<file path="config.mk">
export PLATFORM = asap7
export DESIGN_NAME = ifetch_align
export DESIGN_NICKNAME = d
export VERILOG_FILES = /design/src/rtl/ifetch_align_pkg.sv /design/src/rtl/ifetch_align_hw_queue.sv /design/src/rtl/ifetch_align.sv
export SDC_FILE = /design/constraint.sdc
export NUM_CORES = 1
export LEC_CHECK = 0
export BUFFER_PORTS_ARGS = -buffer_cell BUFx3_ASAP7_75t_R
export CORE_UTILIZATION = 58
export CORNER = BC
export CTS_CLUSTER_SIZE = 20
export DETAILED_ROUTE_END_ITERATION = 8
export PLACE_DENSITY_LB_ADDON = 0.05
export SETUP_SLACK_MARGIN = 30.0
export SLEW_MARGIN = 20
export SYNTH_ARGS = -nofsm -noshare
export SYNTH_HDL_FRONTEND = slang
export SYNTH_SLANG_ARGS = --single-unit
</file>
<file path="constraint.sdc">
# times in ps, capacitances in fF
create_clock -name clk -period 300 [get_ports clk]
set_input_delay 30 -clock clk [delete_from_list [all_inputs] [get_ports clk]]
set_output_delay 30 -clock clk [all_outputs]
set_load 0.5 [all_outputs]
</file>
<file path="src/rtl/ifetch_align_pkg.sv">
// Shared fetch-stage types: halfword/word aliases and the fetch FSM state.
// Latency: n/a (types only).
// Backpressure: n/a (types only).
package rv32i_types;

   typedef logic [31:0] rv32i_word;
   typedef logic [15:0] rv32i_half;

   typedef enum logic [1:0] {
      IDLE  = 2'd0,
      FETCH = 2'd1,
      DROP  = 2'd2
   } ifetch_state_t;

endpackage

</file>
<file path="src/rtl/ifetch_align_hw_queue.sv">
// Three-entry halfword shift queue; pop 0..2 from the head and push 0..2 at the tail in one cycle.
// Latency: pushed halfwords are visible at the head outputs the cycle after the push.
// Backpressure: none internally; the caller never pushes past 3 entries. flush empties the queue.
// Ports: clk/rst, flush, pop_n/push_n (halfword counts), push_lo/push_hi (push order lo then hi),
//        hw0/hw1 (head two slots), count (occupancy), count_next (occupancy after this cycle).
module hw_queue
   import rv32i_types::*;
(
   input  logic       clk,
   input  logic       rst,
   input  logic       flush,
   input  logic [1:0] pop_n,
   input  logic [1:0] push_n,
   input  rv32i_half  push_lo,
   input  rv32i_half  push_hi,
   output rv32i_half  hw0,
   output rv32i_half  hw1,
   output logic [1:0] count,
   output logic [1:0] count_next
);

   rv32i_half  slot      [3];
   rv32i_half  shifted   [3];
   rv32i_half  slot_next [3];
   logic [1:0] base;

   always_comb begin
      shifted[0] = slot[0];
      shifted[1] = slot[1];
      shifted[2] = slot[2];
      case (pop_n)
         2'd1: begin
            shifted[0] = slot[1];
            shifted[1] = slot[2];
            shifted[2] = '0;
         end
         2'd2: begin
            shifted[0] = slot[2];
            shifted[1] = '0;
            shifted[2] = '0;
         end
         default: ;
      endcase

      // New halfwords land just above whatever survives the pop.
      base = 2'(count - pop_n);
      for (int i = 0; i < 3; i++) begin
         slot_next[i] = shifted[i];
         if (push_n != 2'd0 && 2'(i) == base)
            slot_next[i] = push_lo;
         if (push_n == 2'd2 && 2'(i) == 2'(base + 2'd1))
            slot_next[i] = push_hi;
      end

      count_next = flush ? 2'd0 : 2'(count - pop_n + push_n);
   end

   always_ff @(posedge clk) begin
      if (rst) begin
         for (int i = 0; i < 3; i++)
            slot[i] <= '0;
         count <= 2'd0;
      end else begin
         for (int i = 0; i < 3; i++)
            slot[i] <= slot_next[i];
         count <= count_next;
      end
   end

   assign hw0 = slot[0];
   assign hw1 = slot[1];

endmodule

</file>
<file path="src/rtl/ifetch_align.sv">
// Instruction fetch/realign: word fetches in, one whole (32-bit or zero-extended RVC) instruction out.
// Latency: imem_resp in cycle N gives ir_valid in cycle N+1; a straddling instruction the cycle after its second word.
// Backpressure: stall holds ir/ir_pc; fetching pauses once two or more halfwords are buffered.
// Ports: clk, rst (sync, active-high); imem_read/imem_address/imem_resp/imem_rdata memory port;
//        redirect/redirect_pc restart; stall from decode; ir_valid/ir/ir_pc/ir_compressed to decode.
module ifetch_align
   import rv32i_types::*;
#(
   parameter rv32i_word RESET_PC = 32'h0000_0060
) (
   input  logic        clk,
   input  logic        rst,
   output logic        imem_read,
   output rv32i_word   imem_address,
   input  logic        imem_resp,
   input  rv32i_word   imem_rdata,
   input  logic        redirect,
   input  rv32i_word   redirect_pc,
   input  logic        stall,
   output logic        ir_valid,
   output rv32i_word   ir,
   output rv32i_word   ir_pc,
   output logic        ir_compressed
);

   ifetch_state_t state;
   rv32i_word     head_pc;
   rv32i_word     fetch_pc;
   rv32i_word     fetch_pc_next;
   logic          drop_low;

   rv32i_half     hw0;
   rv32i_half     hw1;
   logic [1:0]    count;
   logic [1:0]    count_next;
   logic [1:0]    pop_n;
   logic [1:0]    push_n;
   rv32i_half     push_lo;

   logic          head_c;
   logic          head_ready;
   logic          consume;
   logic          append;

   // Halfword PCs never use bit 0 of the redirect target.
   logic          unused_pc_bit;
   assign unused_pc_bit = redirect_pc[0];

   always_comb begin
      head_c     = (hw0[1:0] != 2'b11);
      head_ready = head_c ? (count != 2'd0) : (count >= 2'd2);
      // In DROP the queue was just flushed; gate anyway so nothing stale escapes.
      ir_valid      = head_ready && (state != DROP);
      ir            = '0;
      if (ir_valid)
         ir = head_c ? {16'h0000, hw0} : {hw1, hw0};
      ir_compressed = ir_valid && head_c;
      ir_pc         = head_pc;
      imem_read     = (state != IDLE);

      // A redirect kills both the consume and any arriving data this cycle.
      consume = ir_valid && !stall && !redirect;
      append  = (state == FETCH) && imem_resp && !redirect;
      pop_n   = consume ? (head_c ? 2'd1 : 2'd2) : 2'd0;
      push_n  = append ? (drop_low ? 2'd1 : 2'd2) : 2'd0;
      push_lo = drop_low ? imem_rdata[31:16] : imem_rdata[15:0];

      fetch_pc_next = fetch_pc;
      if (redirect)
         fetch_pc_next = {redirect_pc[31:2], 2'b00};
      else if (append)
         fetch_pc_next = fetch_pc + 32'd4;
   end

   hw_queue u_hw_queue (
      .clk        (clk),
      .rst        (rst),
      .flush      (redirect),
      .pop_n      (pop_n),
      .push_n     (push_n),
      .push_lo    (push_lo),
      .push_hi    (imem_rdata[31:16]),
      .hw0        (hw0),
      .hw1        (hw1),
      .count      (count),
      .count_next (count_next)
   );

   always_ff @(posedge clk) begin
      if (rst) begin
         state        <= IDLE;
         head_pc      <= RESET_PC;
         fetch_pc     <= RESET_PC;
         drop_low     <= 1'b0;
         imem_address <= RESET_PC;
      end else begin
         fetch_pc <= fetch_pc_next;
         if (redirect) begin
            head_pc  <= {redirect_pc[31:1], 1'b0};
            drop_low <= redirect_pc[1];
         end else begin
            if (consume)
               head_pc <= head_pc + (head_c ? 32'd2 : 32'd4);
            if (append)
               drop_low <= 1'b0;
         end

         // imem_address only reloads when a new read begins, so it stays
         // fixed across a DROP even though fetch_pc has been retargeted.
         case (state)
            IDLE: begin
               if (redirect || count_next <= 2'd1) begin
                  state        <= FETCH;
                  imem_address <= fetch_pc_next;
               end
            end
            FETCH: begin
               if (redirect && !imem_resp) begin
                  state <= DROP;
               end else if (imem_resp && !redirect && count_next > 2'd1) begin
                  state <= IDLE;
               end else begin
                  state        <= FETCH;
                  imem_address <= fetch_pc_next;
               end
            end
            DROP: begin
               if (imem_resp) begin
                  state        <= FETCH;
                  imem_address <= fetch_pc_next;
               end
            end
            default: state <= IDLE;
         endcase
      end
   end

endmodule

</file>
Yosys cells after proc, flatten, opt, wreduce, memory -nomap -nowiden
Memories as Yosys holds them, arrays and structs flattened.
Index checks and enable logic that the tools add are counted.
{"block": "word_totals", "mem_bits_rw": 48, "rom_bits": 0, "n_memories": 1, "in_bits": 69, "word_cells": 104, "out_inout_bits": 99, "regBits": 101, "latch_bits": 0}
{"name": "u_hw_queue.slot", "words": 3, "width": 16, "rd": 3, "rd_ports_with_merged_regs": 0, "wr": 3, "line_no": "ifetch_align_hw_queue.sv:22", "source": "rv32i_half slot [3];"}
{"block": "op_classes", "magnitude_cmp": 3, "shift": 0, "bitwise": 3, "multipliers": 0, "reduce_logical": 31, "n_eq_ne": 15, "addsub": 5, "n_mux": 39, "div": 0}
{"cell": "$mux W32", "n": 10}
{"cell": "$mux W16", "n": 10}
{"cell": "$pmux W32 S3", "n": 1}
{"cell": "$pmux W48 S2", "n": 1}
{"cell": "$add A32 B3 Y32", "n": 1}
{"cell": "$add A32 B3 Y32 const B", "n": 1}
{"cell": "$mux W2", "n": 8}
{"cell": "$logic_and A1 B1 Y1", "n": 15}
{"cell": "$ne A2 B2 Y1 const B", "n": 6}
{"cell": "$reduce_bool A2 Y1", "n": 5}
{"cell": "$mux W1", "n": 7}
{"cell": "$eq A2 B2 Y1 const B", "n": 3}
{"cell": "$logic_not A2 Y1", "n": 3}
{"cell": "$pmux W2 S3", "n": 1}
{"cell": "$reduce_and A5 Y1", "n": 1}
{"cell": "$eq A1 B2 Y1 const A", "n": 2}
{"cell": "$eq A2 B1 Y1 const B", "n": 2}
{"cell": "$eq A2 B2 Y1 const A", "n": 2}
{"cell": "$logic_not A1 Y1", "n": 3}
{"cell": "$mux W3", "n": 1}
{"cell": "$or A1 B1 Y1", "n": 3}
{"cell": "$reduce_bool A3 Y1", "n": 1}
{"cell": "$add A2 B1 Y2 const B", "n": 1}
{"cell": "$add A2 B2 Y2", "n": 1}
{"cell": "other kinds (7)", "n": 7}

Logic depth before layout (Yosys ltp)
Gate-level depths: netlist (run 1).
An unclocked memory read counts as a cell.
{"block": "logic_depth", "depth_word": 15, "depth_mapped": 10, "ltp_nobuf": 7}

By module
From an unflattened synthesis (run 1), not the netlist that was laid out.
{"block": "hier_totals", "hier_cells": 1167, "hier_area_um2": 140.376}
{"mod": "ifetch_align", "cells_each": 716, "n_inst": 1, "area_each_um2": 87.567}
{"mod": "hw_queue", "cells_each": 451, "n_inst": 1, "area_each_um2": 52.809}

Worst setup path before layout (run 1)
Ideal clock, no wire load.
{"block": "synth_path", "path_kind": "reg-to-reg", "start": "register u_hw_queue.count[0]", "end": "memory u_hw_queue.slot[0][16] (netlist bit)", "slack_ps": 31.8, "path_stages_with_launch": 10, "n_path_buf": 2, "arrival_ps": 253.1, "cell_sequence": "DFFHQNx1 -> INVx1 -> AOI221x1 -> OA21x2 -> OA211x2 -> BUFx3 -> AO21x1 -> BUFx2 -> AOI21x1 -> OA21x2"}
{"item": "start, declared", "line_no": "ifetch_align_hw_queue.sv:18", "source": "output logic [1:0] count,"}
{"item": "start signal, assigned", "line_no": "ifetch_align_hw_queue.sv:66", "source": "count <= count_next;"}
{"item": "end, declared", "line_no": "ifetch_align_hw_queue.sv:22"}

==> results of run 1 <==
-- critical path, delay by kind of cell (launching register included) --
family             cells  cell delay (ps)
AOI/OAI and AO/OA      3               75
and+or+nand+nor        4              136
DFF                    1               49
-- layout make-up --
class / count / area, um2 / area share (%)
clock inverters: 13 / 2.25 / 1.45
tie cells: 1 / 0.0437 / 0.0283
clock buffers: 18 / 3.81 / 2.46
well taps: 108 / 3.15 / 2.03
flip-flops and latches: 148 / 43.2 / 27.9
repair buffers: 279 / 23.6 / 15.2
multi-input cells: 682 / 73.4 / 47.4
inverters: 122 / 5.37 / 3.47
-- power breakdown --
part           internal, mW  total, mW  switching [mW]  leakage [nW]
Combinational         0.174      0.323           0.149          74.8
Sequential            0.792      0.826          0.0335          24.1
Clock                 0.396      0.754           0.359          4.80
Total                  1.36       1.90           0.541           104
-- cells in the final DEF (no fill, tap or decap), types with 19 or more instances in the layout --
cell / n
INVx1: 121
AO22x1: 24
BUFx3: 200
NAND2x1: 59
AO32x1: 23
AOI211x1: 22
OA211x2: 28
OR2x2: 21
BUFx2: 74
OA21x2: 101
OR3x1: 52
AND2x2: 51
AOI21x1: 19
DFFHQNx1: 144
XNOR2x2: 30
AO21x1: 38
NOR2x1: 85
-- routing by layer --
layer,vias up,wire (um),global-route usage [%]
M7,-,0,0
M6,0,4,0
M5,3,95,3.26
M4,126,486,4.84
M3,851,1390,24.2
M2,5498,1220,33.7
M1,3995,-,-
-- sequential cells by signal, indices dropped and copies added, names as in the netlist --
name,flops
state,2
fetch_pc,32
ir_pc,31
u_hw_queue.slot,48
drop_low,1
u_hw_queue.count,2
imem_address,32
-- logic make-up after synthesis --
| family | count (synthesis) |
|---|---|
| simple gates | 327 |
| compound gates | 316 |
| buf+inv | 193 |
| flops | 148 |
| xor+xnor | 37 |
| other cells | 1 |
-- path summary, 6_finish.rpt --
check	start	end	slack [ps]	cells after the start
worst max register to register	u_hw_queue.slot[0][0]	ir_pc[31]	31	7
worst max-delay path	u_hw_queue.slot[0][0]	ir_pc[31]	31	7
worst min-delay path	redirect_pc[7]	ir_pc[7]	2	5
worst min register to register	fetch_pc[0]	fetch_pc[0]	36	1
-- timing repair --
action / in CTS / in global routing
setup endpoints to repair: 53 / 65
setup buffers: 7 / 3
gates cloned: 1 / 1
pin swaps: 2 / 4
hold buffers: 73 / 1
gates resized for setup: 5 / 6
hold endpoints to repair: 101 / 1
==> impl_metrics.tcl, run 1 <==
set metrics [dict create \
    status "finished clean" \
    die_w_um 16.8 \
    synth_comb_area_leader "compound AO/OA/AOI/OAI gates" \
    cts.path.max_buffers 2 \
    layout.cells.non_filler 1371 \
    synth_sequential_area_ratio_pct 34.0 \
    slew_headroom_pct 57.3 \
    required_ps 360 \
    synth_ff_type "DFFHQNx1" \
    yosysWarnings 2 \
    fin_skew_ps 4.39 \
    synthTopCellsByArea "DFFHQNx1 (34%), OA21x2 (8.0%), NOR2x1 (5.9%), INVx1 (4.2%), NAND2x1 (4.1%)" \
    path_class "reg2reg" \
    crit_path_max_incr_delay_ps 49 \
    synth_cell_types 37 \
    drtIter0Drc 237 \
    nets 1320 \
    worstSkewPairLatency_ps 64 \
    syn-cell-area_um2 127 \
    synth_top_area_share_pct 34.0 \
    rows 54 \
    hold_viol_final 0 \
    drive_gt1_share_pct 45.8 \
    period_needed_ps 269 \
    fin_crit_sh_pct 89.5 \
    grt_pass1_wl_um 4840 \
    antenna_cells 0 \
    io_buffers 165 \
    synthTopCellsByCount "DFFHQNx1 (148), INVx1 (121), OA21x2 (100), NOR2x1 (85), BUFx2 (66)" \
    synth_xor_xnor_area_share_pct 4.67 \
    cp_max_fo 6 \
    dp.cells 1254 \
    globalplace.congestion 0.578 \
    synthArstFlopShare_pct 0 \
    synth_top_area_cell "DFFHQNx1" \
    start_kind "flip-flop" \
    power_density_mw_per_mm2 12300 \
    post_drt_wl_per_cell_um 2.33 \
    core_area_um2 215 \
    hold_path.class "in2reg" \
    synth-seq-cells 148 \
    cts_max_level 4 \
    num_io_pins 168 \
    max_freq_ghz 3.72 \
    rsz0062_at_grt "false" \
    finalWorstSetupSlack_ps 31.4 \
    whs_ps 2.46 \
    clock_sinks 148 \
    grt_usage_pct 13.4 \
    cts-root-buf "BUFx4" \
    critPathSlowestCell "DFFHQNx2" \
    path_clk_slew_ps 14 \
    drcViolationCount 0 \
    setup_violations 0 \
    grt_pass1_vias 9458 \
    synth_compound_area_share_pct 29.4 \
    tritoncts "done" \
    grt_max_degree 56 \
    cts_made_buffers 17 \
    nFillCells 1181 \
    viasPerCell 7.64 \
    synth_simple_gate_area_share_pct 23.5 \
    p_total_mw 1.90 \
    p_leak_nw 104 \
    post-place-ws_ps 13.9 \
    dieArea_um2 282 \
    placed_area_um2 142 \
    overflow 0 \
    via_count 10473 \
    worst_setup_path_end_kind "flip-flop" \
    yosysMostFrequentCell "DFFHQNx1" \
    syn_nets 1091 \
    maxCapViolations 0 \
    slew_viol_final 0 \
    crit_path_cell_trace "OA21x2 -> OR5x1 -> OR4x2 -> OR2x6 -> OR4x1 -> OA211x2 -> AO221x1" \
    postSynthCellCount 1022 \
    drt-total-wl_um 3200 \
    yosys.area_share.adder_pct 0 \
    first_pass_iters 4 \
    drtAntennaViolNets 0 \
    design_area_um2 155 \
    setup_tns_ps 0 \
    area_delta_synth_final_pct 21.9 \
    ir_drop_v 0.00508 \
    fin_util_pct 72.0 \
    die_y_um 16.8 \
    arrival_ps 328 \
    initial_core_util_pct 59.1 \
    worstMarginPinSlew_ps 137 \
    post-dp-hpwl_um 2210 \
    syn_avg_cell_area_um2 0.124 \
]
Power figures use the tool's default switching activity.
==> inputs of run 2 (changes only) <==
--- a/config.mk
+++ b/config.mk
@@ -8,8 +8,10 @@
 export BUFFER_PORTS_ARGS = -buffer_cell BUFx3_ASAP7_75t_R
 export CORE_UTILIZATION = 58
 export CORNER = BC
+export CTS_CLUSTER_DIAMETER = 10
 export CTS_CLUSTER_SIZE = 20
 export DETAILED_ROUTE_END_ITERATION = 8
+export MAX_ROUTING_LAYER = M5
 export PLACE_DENSITY_LB_ADDON = 0.05
 export SETUP_SLACK_MARGIN = 30.0
 export SLEW_MARGIN = 20
==> impl_metrics.tcl, run 2 (same netlist as run 1, synthesis figures left out) <==
set metrics [dict create \
    crit_end "imem_address[27]" \
    clock_sinks 148 \
    worstSkewPairLatency_ps 64 \
    crit_path_start "state[1]" \
    grt_max_degree 56 \
    post_drt_wl_per_cell_um 2.31 \
    ff2ff_path_depth 7 \
    initial_core_util_pct 59.1 \
    cp_max_fo 9 \
    num_io_pins 168 \
    tritoncts "done" \
    setup_violations 0 \
    wl_m3_um 1400 \
    path_class "reg2reg" \
    cts_max_level 4 \
    grt_usage_pct 17.4 \
    worstMarginPinSlew_ps 163 \
    post-dp-hpwl_um 2200 \
    cts_made_buffers 17 \
    die_w_um 16.8 \
    cts.path.max_buffers 2 \
    drtIter0Drc 246 \
    final_common_cell "BUFx3" \
    r2r-end "imem_address[27]" \
    max_freq_ghz 3.73 \
    period_needed_ps 268 \
    grt_pass1_vias 9436 \
    hold_path.class "in2reg" \
    drt-m2-wl_um 1230 \
    area_delta_synth_final_pct 22.4 \
    slew_viol_final 0 \
    drtAntennaViolNets 0 \
    power_density_mw_per_mm2 12500 \
    via_count 10697 \
    setup_tns_ps 0 \
    p_leak_nw 104 \
    grt_pass1_wl_um 4800 \
    start_kind "flip-flop" \
    p_total_mw 1.94 \
    die_y_um 16.8 \
    slew_headroom_pct 49.1 \
    antenna_cells 0 \
    core_area_um2 215 \
    io_buffers 165 \
    arrival_ps 318 \
    largest_register "u_hw_queue.slot" \
    rsz0062_at_grt "false" \
    hold_viol_final 0 \
    reg_top3 "u_hw_queue.slot: 48 flops, fetch_pc: 32 flops, imem_address: 32 flops" \
    status "finished clean" \
    r2r_slack_ps 32 \
    path_clk_slew_ps 14 \
    post-place-ws_ps 22.1 \
    drcViolationCount 0 \
    maxCapViolations 0 \
    drive_gt1_share_pct 45.8 \
    finalWorstSetupSlack_ps 32.1 \
    required_ps 350 \
    r2r-start "state[1]" \
    worst_setup_path_end_kind "flip-flop" \
    wl_m4_um 447 \
    fin_skew_ps 4.54 \
    nets 1321 \
    rows 54 \
    globalplace.congestion 0.655 \
    cts-root-buf "BUFx4" \
    dieArea_um2 282 \
    final_cell_mix "BUFx3 (201), DFFHQNx1 (145), INVx1 (121), OA21x2 (101), NOR2x1 (85)" \
    fin_crit_sh_pct 89.3 \
    largest_reg_flops 48 \
    viasPerCell 7.79 \
    overflow 0 \
    drt-total-wl_um 3180 \
    first_pass_iters 4 \
    ir_drop_v 0.00532 \
]
-- run 2: worst min-delay path by stage --
stage                     from          end  slack [ps]  cells past startpoint
2_1_floorplan  redirect_pc[14]    ir_pc[14]          33                      1
3_3_place_gp       fetch_pc[0]  fetch_pc[0]          35                      1
3_5_place_dp       fetch_pc[0]  fetch_pc[0]          35                      1
4_1_cts        redirect_pc[21]    ir_pc[21]           2                      4
5_1_grt        redirect_pc[21]    ir_pc[21]         0.4                      4
6_report        redirect_pc[7]     ir_pc[7]           3                      5
-- run 2: critical path, cell delays in order, from the launching register on --
cell and delay (ps):
DFFHQNx2 49, INVx2 18, OR5x2 52, OR5x1 42, OR5x1 38, XNOR2x2 20, OA21x2 20, AOI211x1 11
-- run 2: what timing repair did --
action / in CTS / in global routing
setup buffers: 3 / 6
gates cloned: 2 / 0
resized for setup: 2 / 8
pin swaps: 5 / 3
endpoints found under the hold margin: 107 / 0
endpoints found under the setup margin: 27 / 118
hold buffers: 75 / 0
-- run 2: cell type report --
| class | count | area [um2] |
|---|---|---|
| clock buffers | 19 | 4.04 |
| well taps | 108 | 3.15 |
| fillers | 1142 | 59.4 |
| repair buffers | 280 | 23.6 |
| inverters | 122 | 5.35 |
| tie cells | 1 | 0.0437 |
| clock inverters | 13 | 2.77 |
| flip-flops and latches | 148 | 43.2 |
| multi-input cells | 682 | 73.4 |
-- run 2: power breakdown --
part	internal, mW	switching, mW
logic	0.176	0.150
clock network	0.422	0.371
registers	0.792	0.0324
total	1.39	0.553
-- run 2: layer usage --
layer / global-route usage [%] / vias to the layer above / share of wire [%]
M1: - / 3998 / -
M2: 34.2 / 5729 / 39
M3: 23.8 / 836 / 44
M4: 4.52 / 134 / 14
M5: 3.28 / 0 / 3.2
M6: - / 0 / 0
M7: - / - / 0
-- run 2: stage by stage --
step / util [%] / instance area (um2) / hold WS, ps / cells
2_1_floorplan: - / 127 / 32.6 / 1022
3_3_place_gp: 66.1 / 142 / 35.1 / 1255
3_5_place_dp: 66.1 / 142 / 35.1 / 1255
4_1_cts: 72.1 / 155 / 1.65 / 1367
5_1_grt: 72.4 / 156 / 0.363 / 1373
6_report: 72.4 / 156 / 2.63 / 1373
==> inputs of run 3 (changes only) <==
--- a/config.mk
+++ b/config.mk
@@ -6,7 +6,9 @@
 export NUM_CORES = 1
 export LEC_CHECK = 0
 export BUFFER_PORTS_ARGS = -buffer_cell BUFx3_ASAP7_75t_R
-export CORE_UTILIZATION = 58
+export CORE_ASPECT_RATIO = 0.8
+export CORE_MARGIN = 3
+export CORE_UTILIZATION = 37
 export CORNER = BC
 export CTS_CLUSTER_DIAMETER = 10
 export CTS_CLUSTER_SIZE = 20
==> impl_metrics.tcl, run 3 (same netlist as run 1, synthesis figures left out) <==
set metrics [dict create \
    status "finished clean" \
    largest_reg_flops 48 \
    post-dp-hpwl_um 2970 \
    holdPathEnd "ir_pc[15]" \
    placed_area_um2 143 \
    maxCapViolations 0 \
    nets 1333 \
    r2r_slack_ps 37 \
    rsz0062_at_grt "true" \
    drt-total-wl_um 3960 \
    max_freq_ghz 3.78 \
    drcViolationCount 0 \
    grt_usage_pct 9.99 \
    setup_violations 0 \
    fin_skew_ps 5.15 \
    period_needed_ps 264 \
    r2r-end "imem_address[27]" \
    reg_top3 "u_hw_queue.slot: 48 flops, fetch_pc: 32 flops, imem_address: 32 flops" \
    core_area_um2 335 \
    largest_register "u_hw_queue.slot" \
    slew_headroom_pct 60.1 \
    hold_path.class "in2reg" \
    overflow 0 \
    cp_max_fo 16 \
    use_m4_pct 3.29 \
    final_cell_mix "BUFx3 (204), DFFHQNx1 (145), INVx1 (121), OA21x2 (100), NOR2x1 (84)" \
    num_io_pins 168 \
    hold_viol_final 0 \
    arrival_ps 234 \
    grt_pass1_wl_um 5670 \
    worstHoldStart "redirect_pc[15]" \
    first_pass_iters 4 \
    cts-root-buf "BUFx4" \
    cts_made_buffers 17 \
    drive_gt1_share_pct 46.3 \
    grt_pass1_vias 9144 \
    clock_sinks 148 \
    grt_max_degree 51 \
    r2r-start "fetch_pc[10]" \
    finalWorstSetupSlack_ps 35.7 \
    rows 60 \
    whs_ps 3.85 \
    cts.path.max_buffers 2 \
    tritoncts "done" \
    drtAntennaViolNets 0 \
    fin_crit_sh_pct 88.1 \
    fin_util_pct 46.8 \
    antenna_cells 0 \
    path_clk_slew_ps 15 \
    cts_max_level 4 \
    worstMarginPinSlew_ps 128 \
    globalRoutem3Util_pct 13.0 \
    post-place-ws_ps 18.3 \
    required_ps 270 \
    path_class "reg2out" \
    dieArea_um2 603 \
    design_area_um2 157 \
    die_y_um 22.6 \
    io_buffers 165 \
    ir_drop_v 0.00550 \
    post_drt_wl_per_cell_um 2.83 \
    slew_viol_final 0 \
    power_density_mw_per_mm2 12600 \
    worstSkewPairLatency_ps 66 \
    die_w_um 26.7 \
    via_count 10333 \
    area_delta_synth_final_pct 23.4 \
    p_leak_nw 105 \
    m2_usage_pct 19.4 \
    initial_core_util_pct 37.9 \
    busiest_layer "M2" \
    drtIter0Drc 145 \
    worst_setup_path_end_kind "output pin" \
    start_kind "flip-flop" \
    setup_tns_ps 0 \
    ff2ff_path_depth 7 \
    final_common_cell "BUFx3" \
    holdPathStages 5 \
    globalplace.congestion 0.598 \
    viasPerCell 7.40 \
]
==> run 3: cell count changes in the layout (fill, tap and decap cells not counted), sizes merged <==
cell,delta
OA211,-1
OA21,-1
BUF,+14
CKINVDC,-2
INV,+2
==> run 3: repair_timing <==
item                                   in CTS  in global routing
pin swaps                                   2                  5
hold buffers                               77                  5
cloned                                      0                  1
endpoints found under the hold margin     126                  5
setup endpoints to repair                  39                 68
resized for setup                           4                 12
setup buffers                               4                  5
==> run 3: report_power, final <==
| part | internal [mW] | switching (mW) | total [mW] |
|---|---|---|---|
| Combinational | 0.178 | 0.154 | 0.332 |
| Sequential | 0.792 | 0.0318 | 0.824 |
| Clock | 0.459 | 0.359 | 0.818 |
==> run 3: how the worst max path moves through the flow <==
stage / start / endpoint / slack, ps / cells past startpoint
after floorplan: u_hw_queue.count[0] / u_hw_queue.slot[0][16] / 32 / 9
after global placement: u_hw_queue.slot[0][0] / ir_pc[31] / 21 / 7
after detailed placement: u_hw_queue.slot[0][0] / ir_pc[31] / 18 / 7
after CTS: ir_pc[12] / ir_pc[31] / 31 / 7
after global routing: state[0] / ir[26] / 29 / 6
final: state[0] / ir[19] / 36 / 6
==> run 3: worst max-delay path: stages, from the launching register on <==
cell	delay, ps
DFFHQNx1	40
BUFx4f	21
AND2x2	20
OR3x1	20
BUFx5	23
NOR2x1	14
BUFx3	15
==> run 3: area by class of cell <==
cell class / instances / area (um2)
tap: 120 / 3.50
multi-input combinational: 680 / 73.2
timing repair inverter: 1 / 0.0437
tie: 1 / 0.0437
timing repair buffer: 293 / 24.8
clock buffer: 20 / 4.48
clock inverter: 12 / 2.10
fill: 1857 / 178
sequential: 148 / 43.2
inverter: 122 / 5.38
==> run 3: per-layer routing <==
| metal | routed length (um) | vias to the layer above |
|---|---|---|
| M6 | 0 | 0 |
| M7 | 0 | - |
| M2 | 1820 | 5695 |
| M4 | 367 | 127 |
| M3 | 1610 | 494 |
| M1 | - | 4017 |
| M5 | 157 | 0 |
==> run 3: metrics by stage <==
step | instances | power (mW)
after detailed placement | 1273 | 1.15
after CTS | 1386 | 1.99
after global placement | 1273 | 1.15
after floorplan | 1022 | 1.05
final | 1397 | 1.97
after global routing | 1397 | 2.03
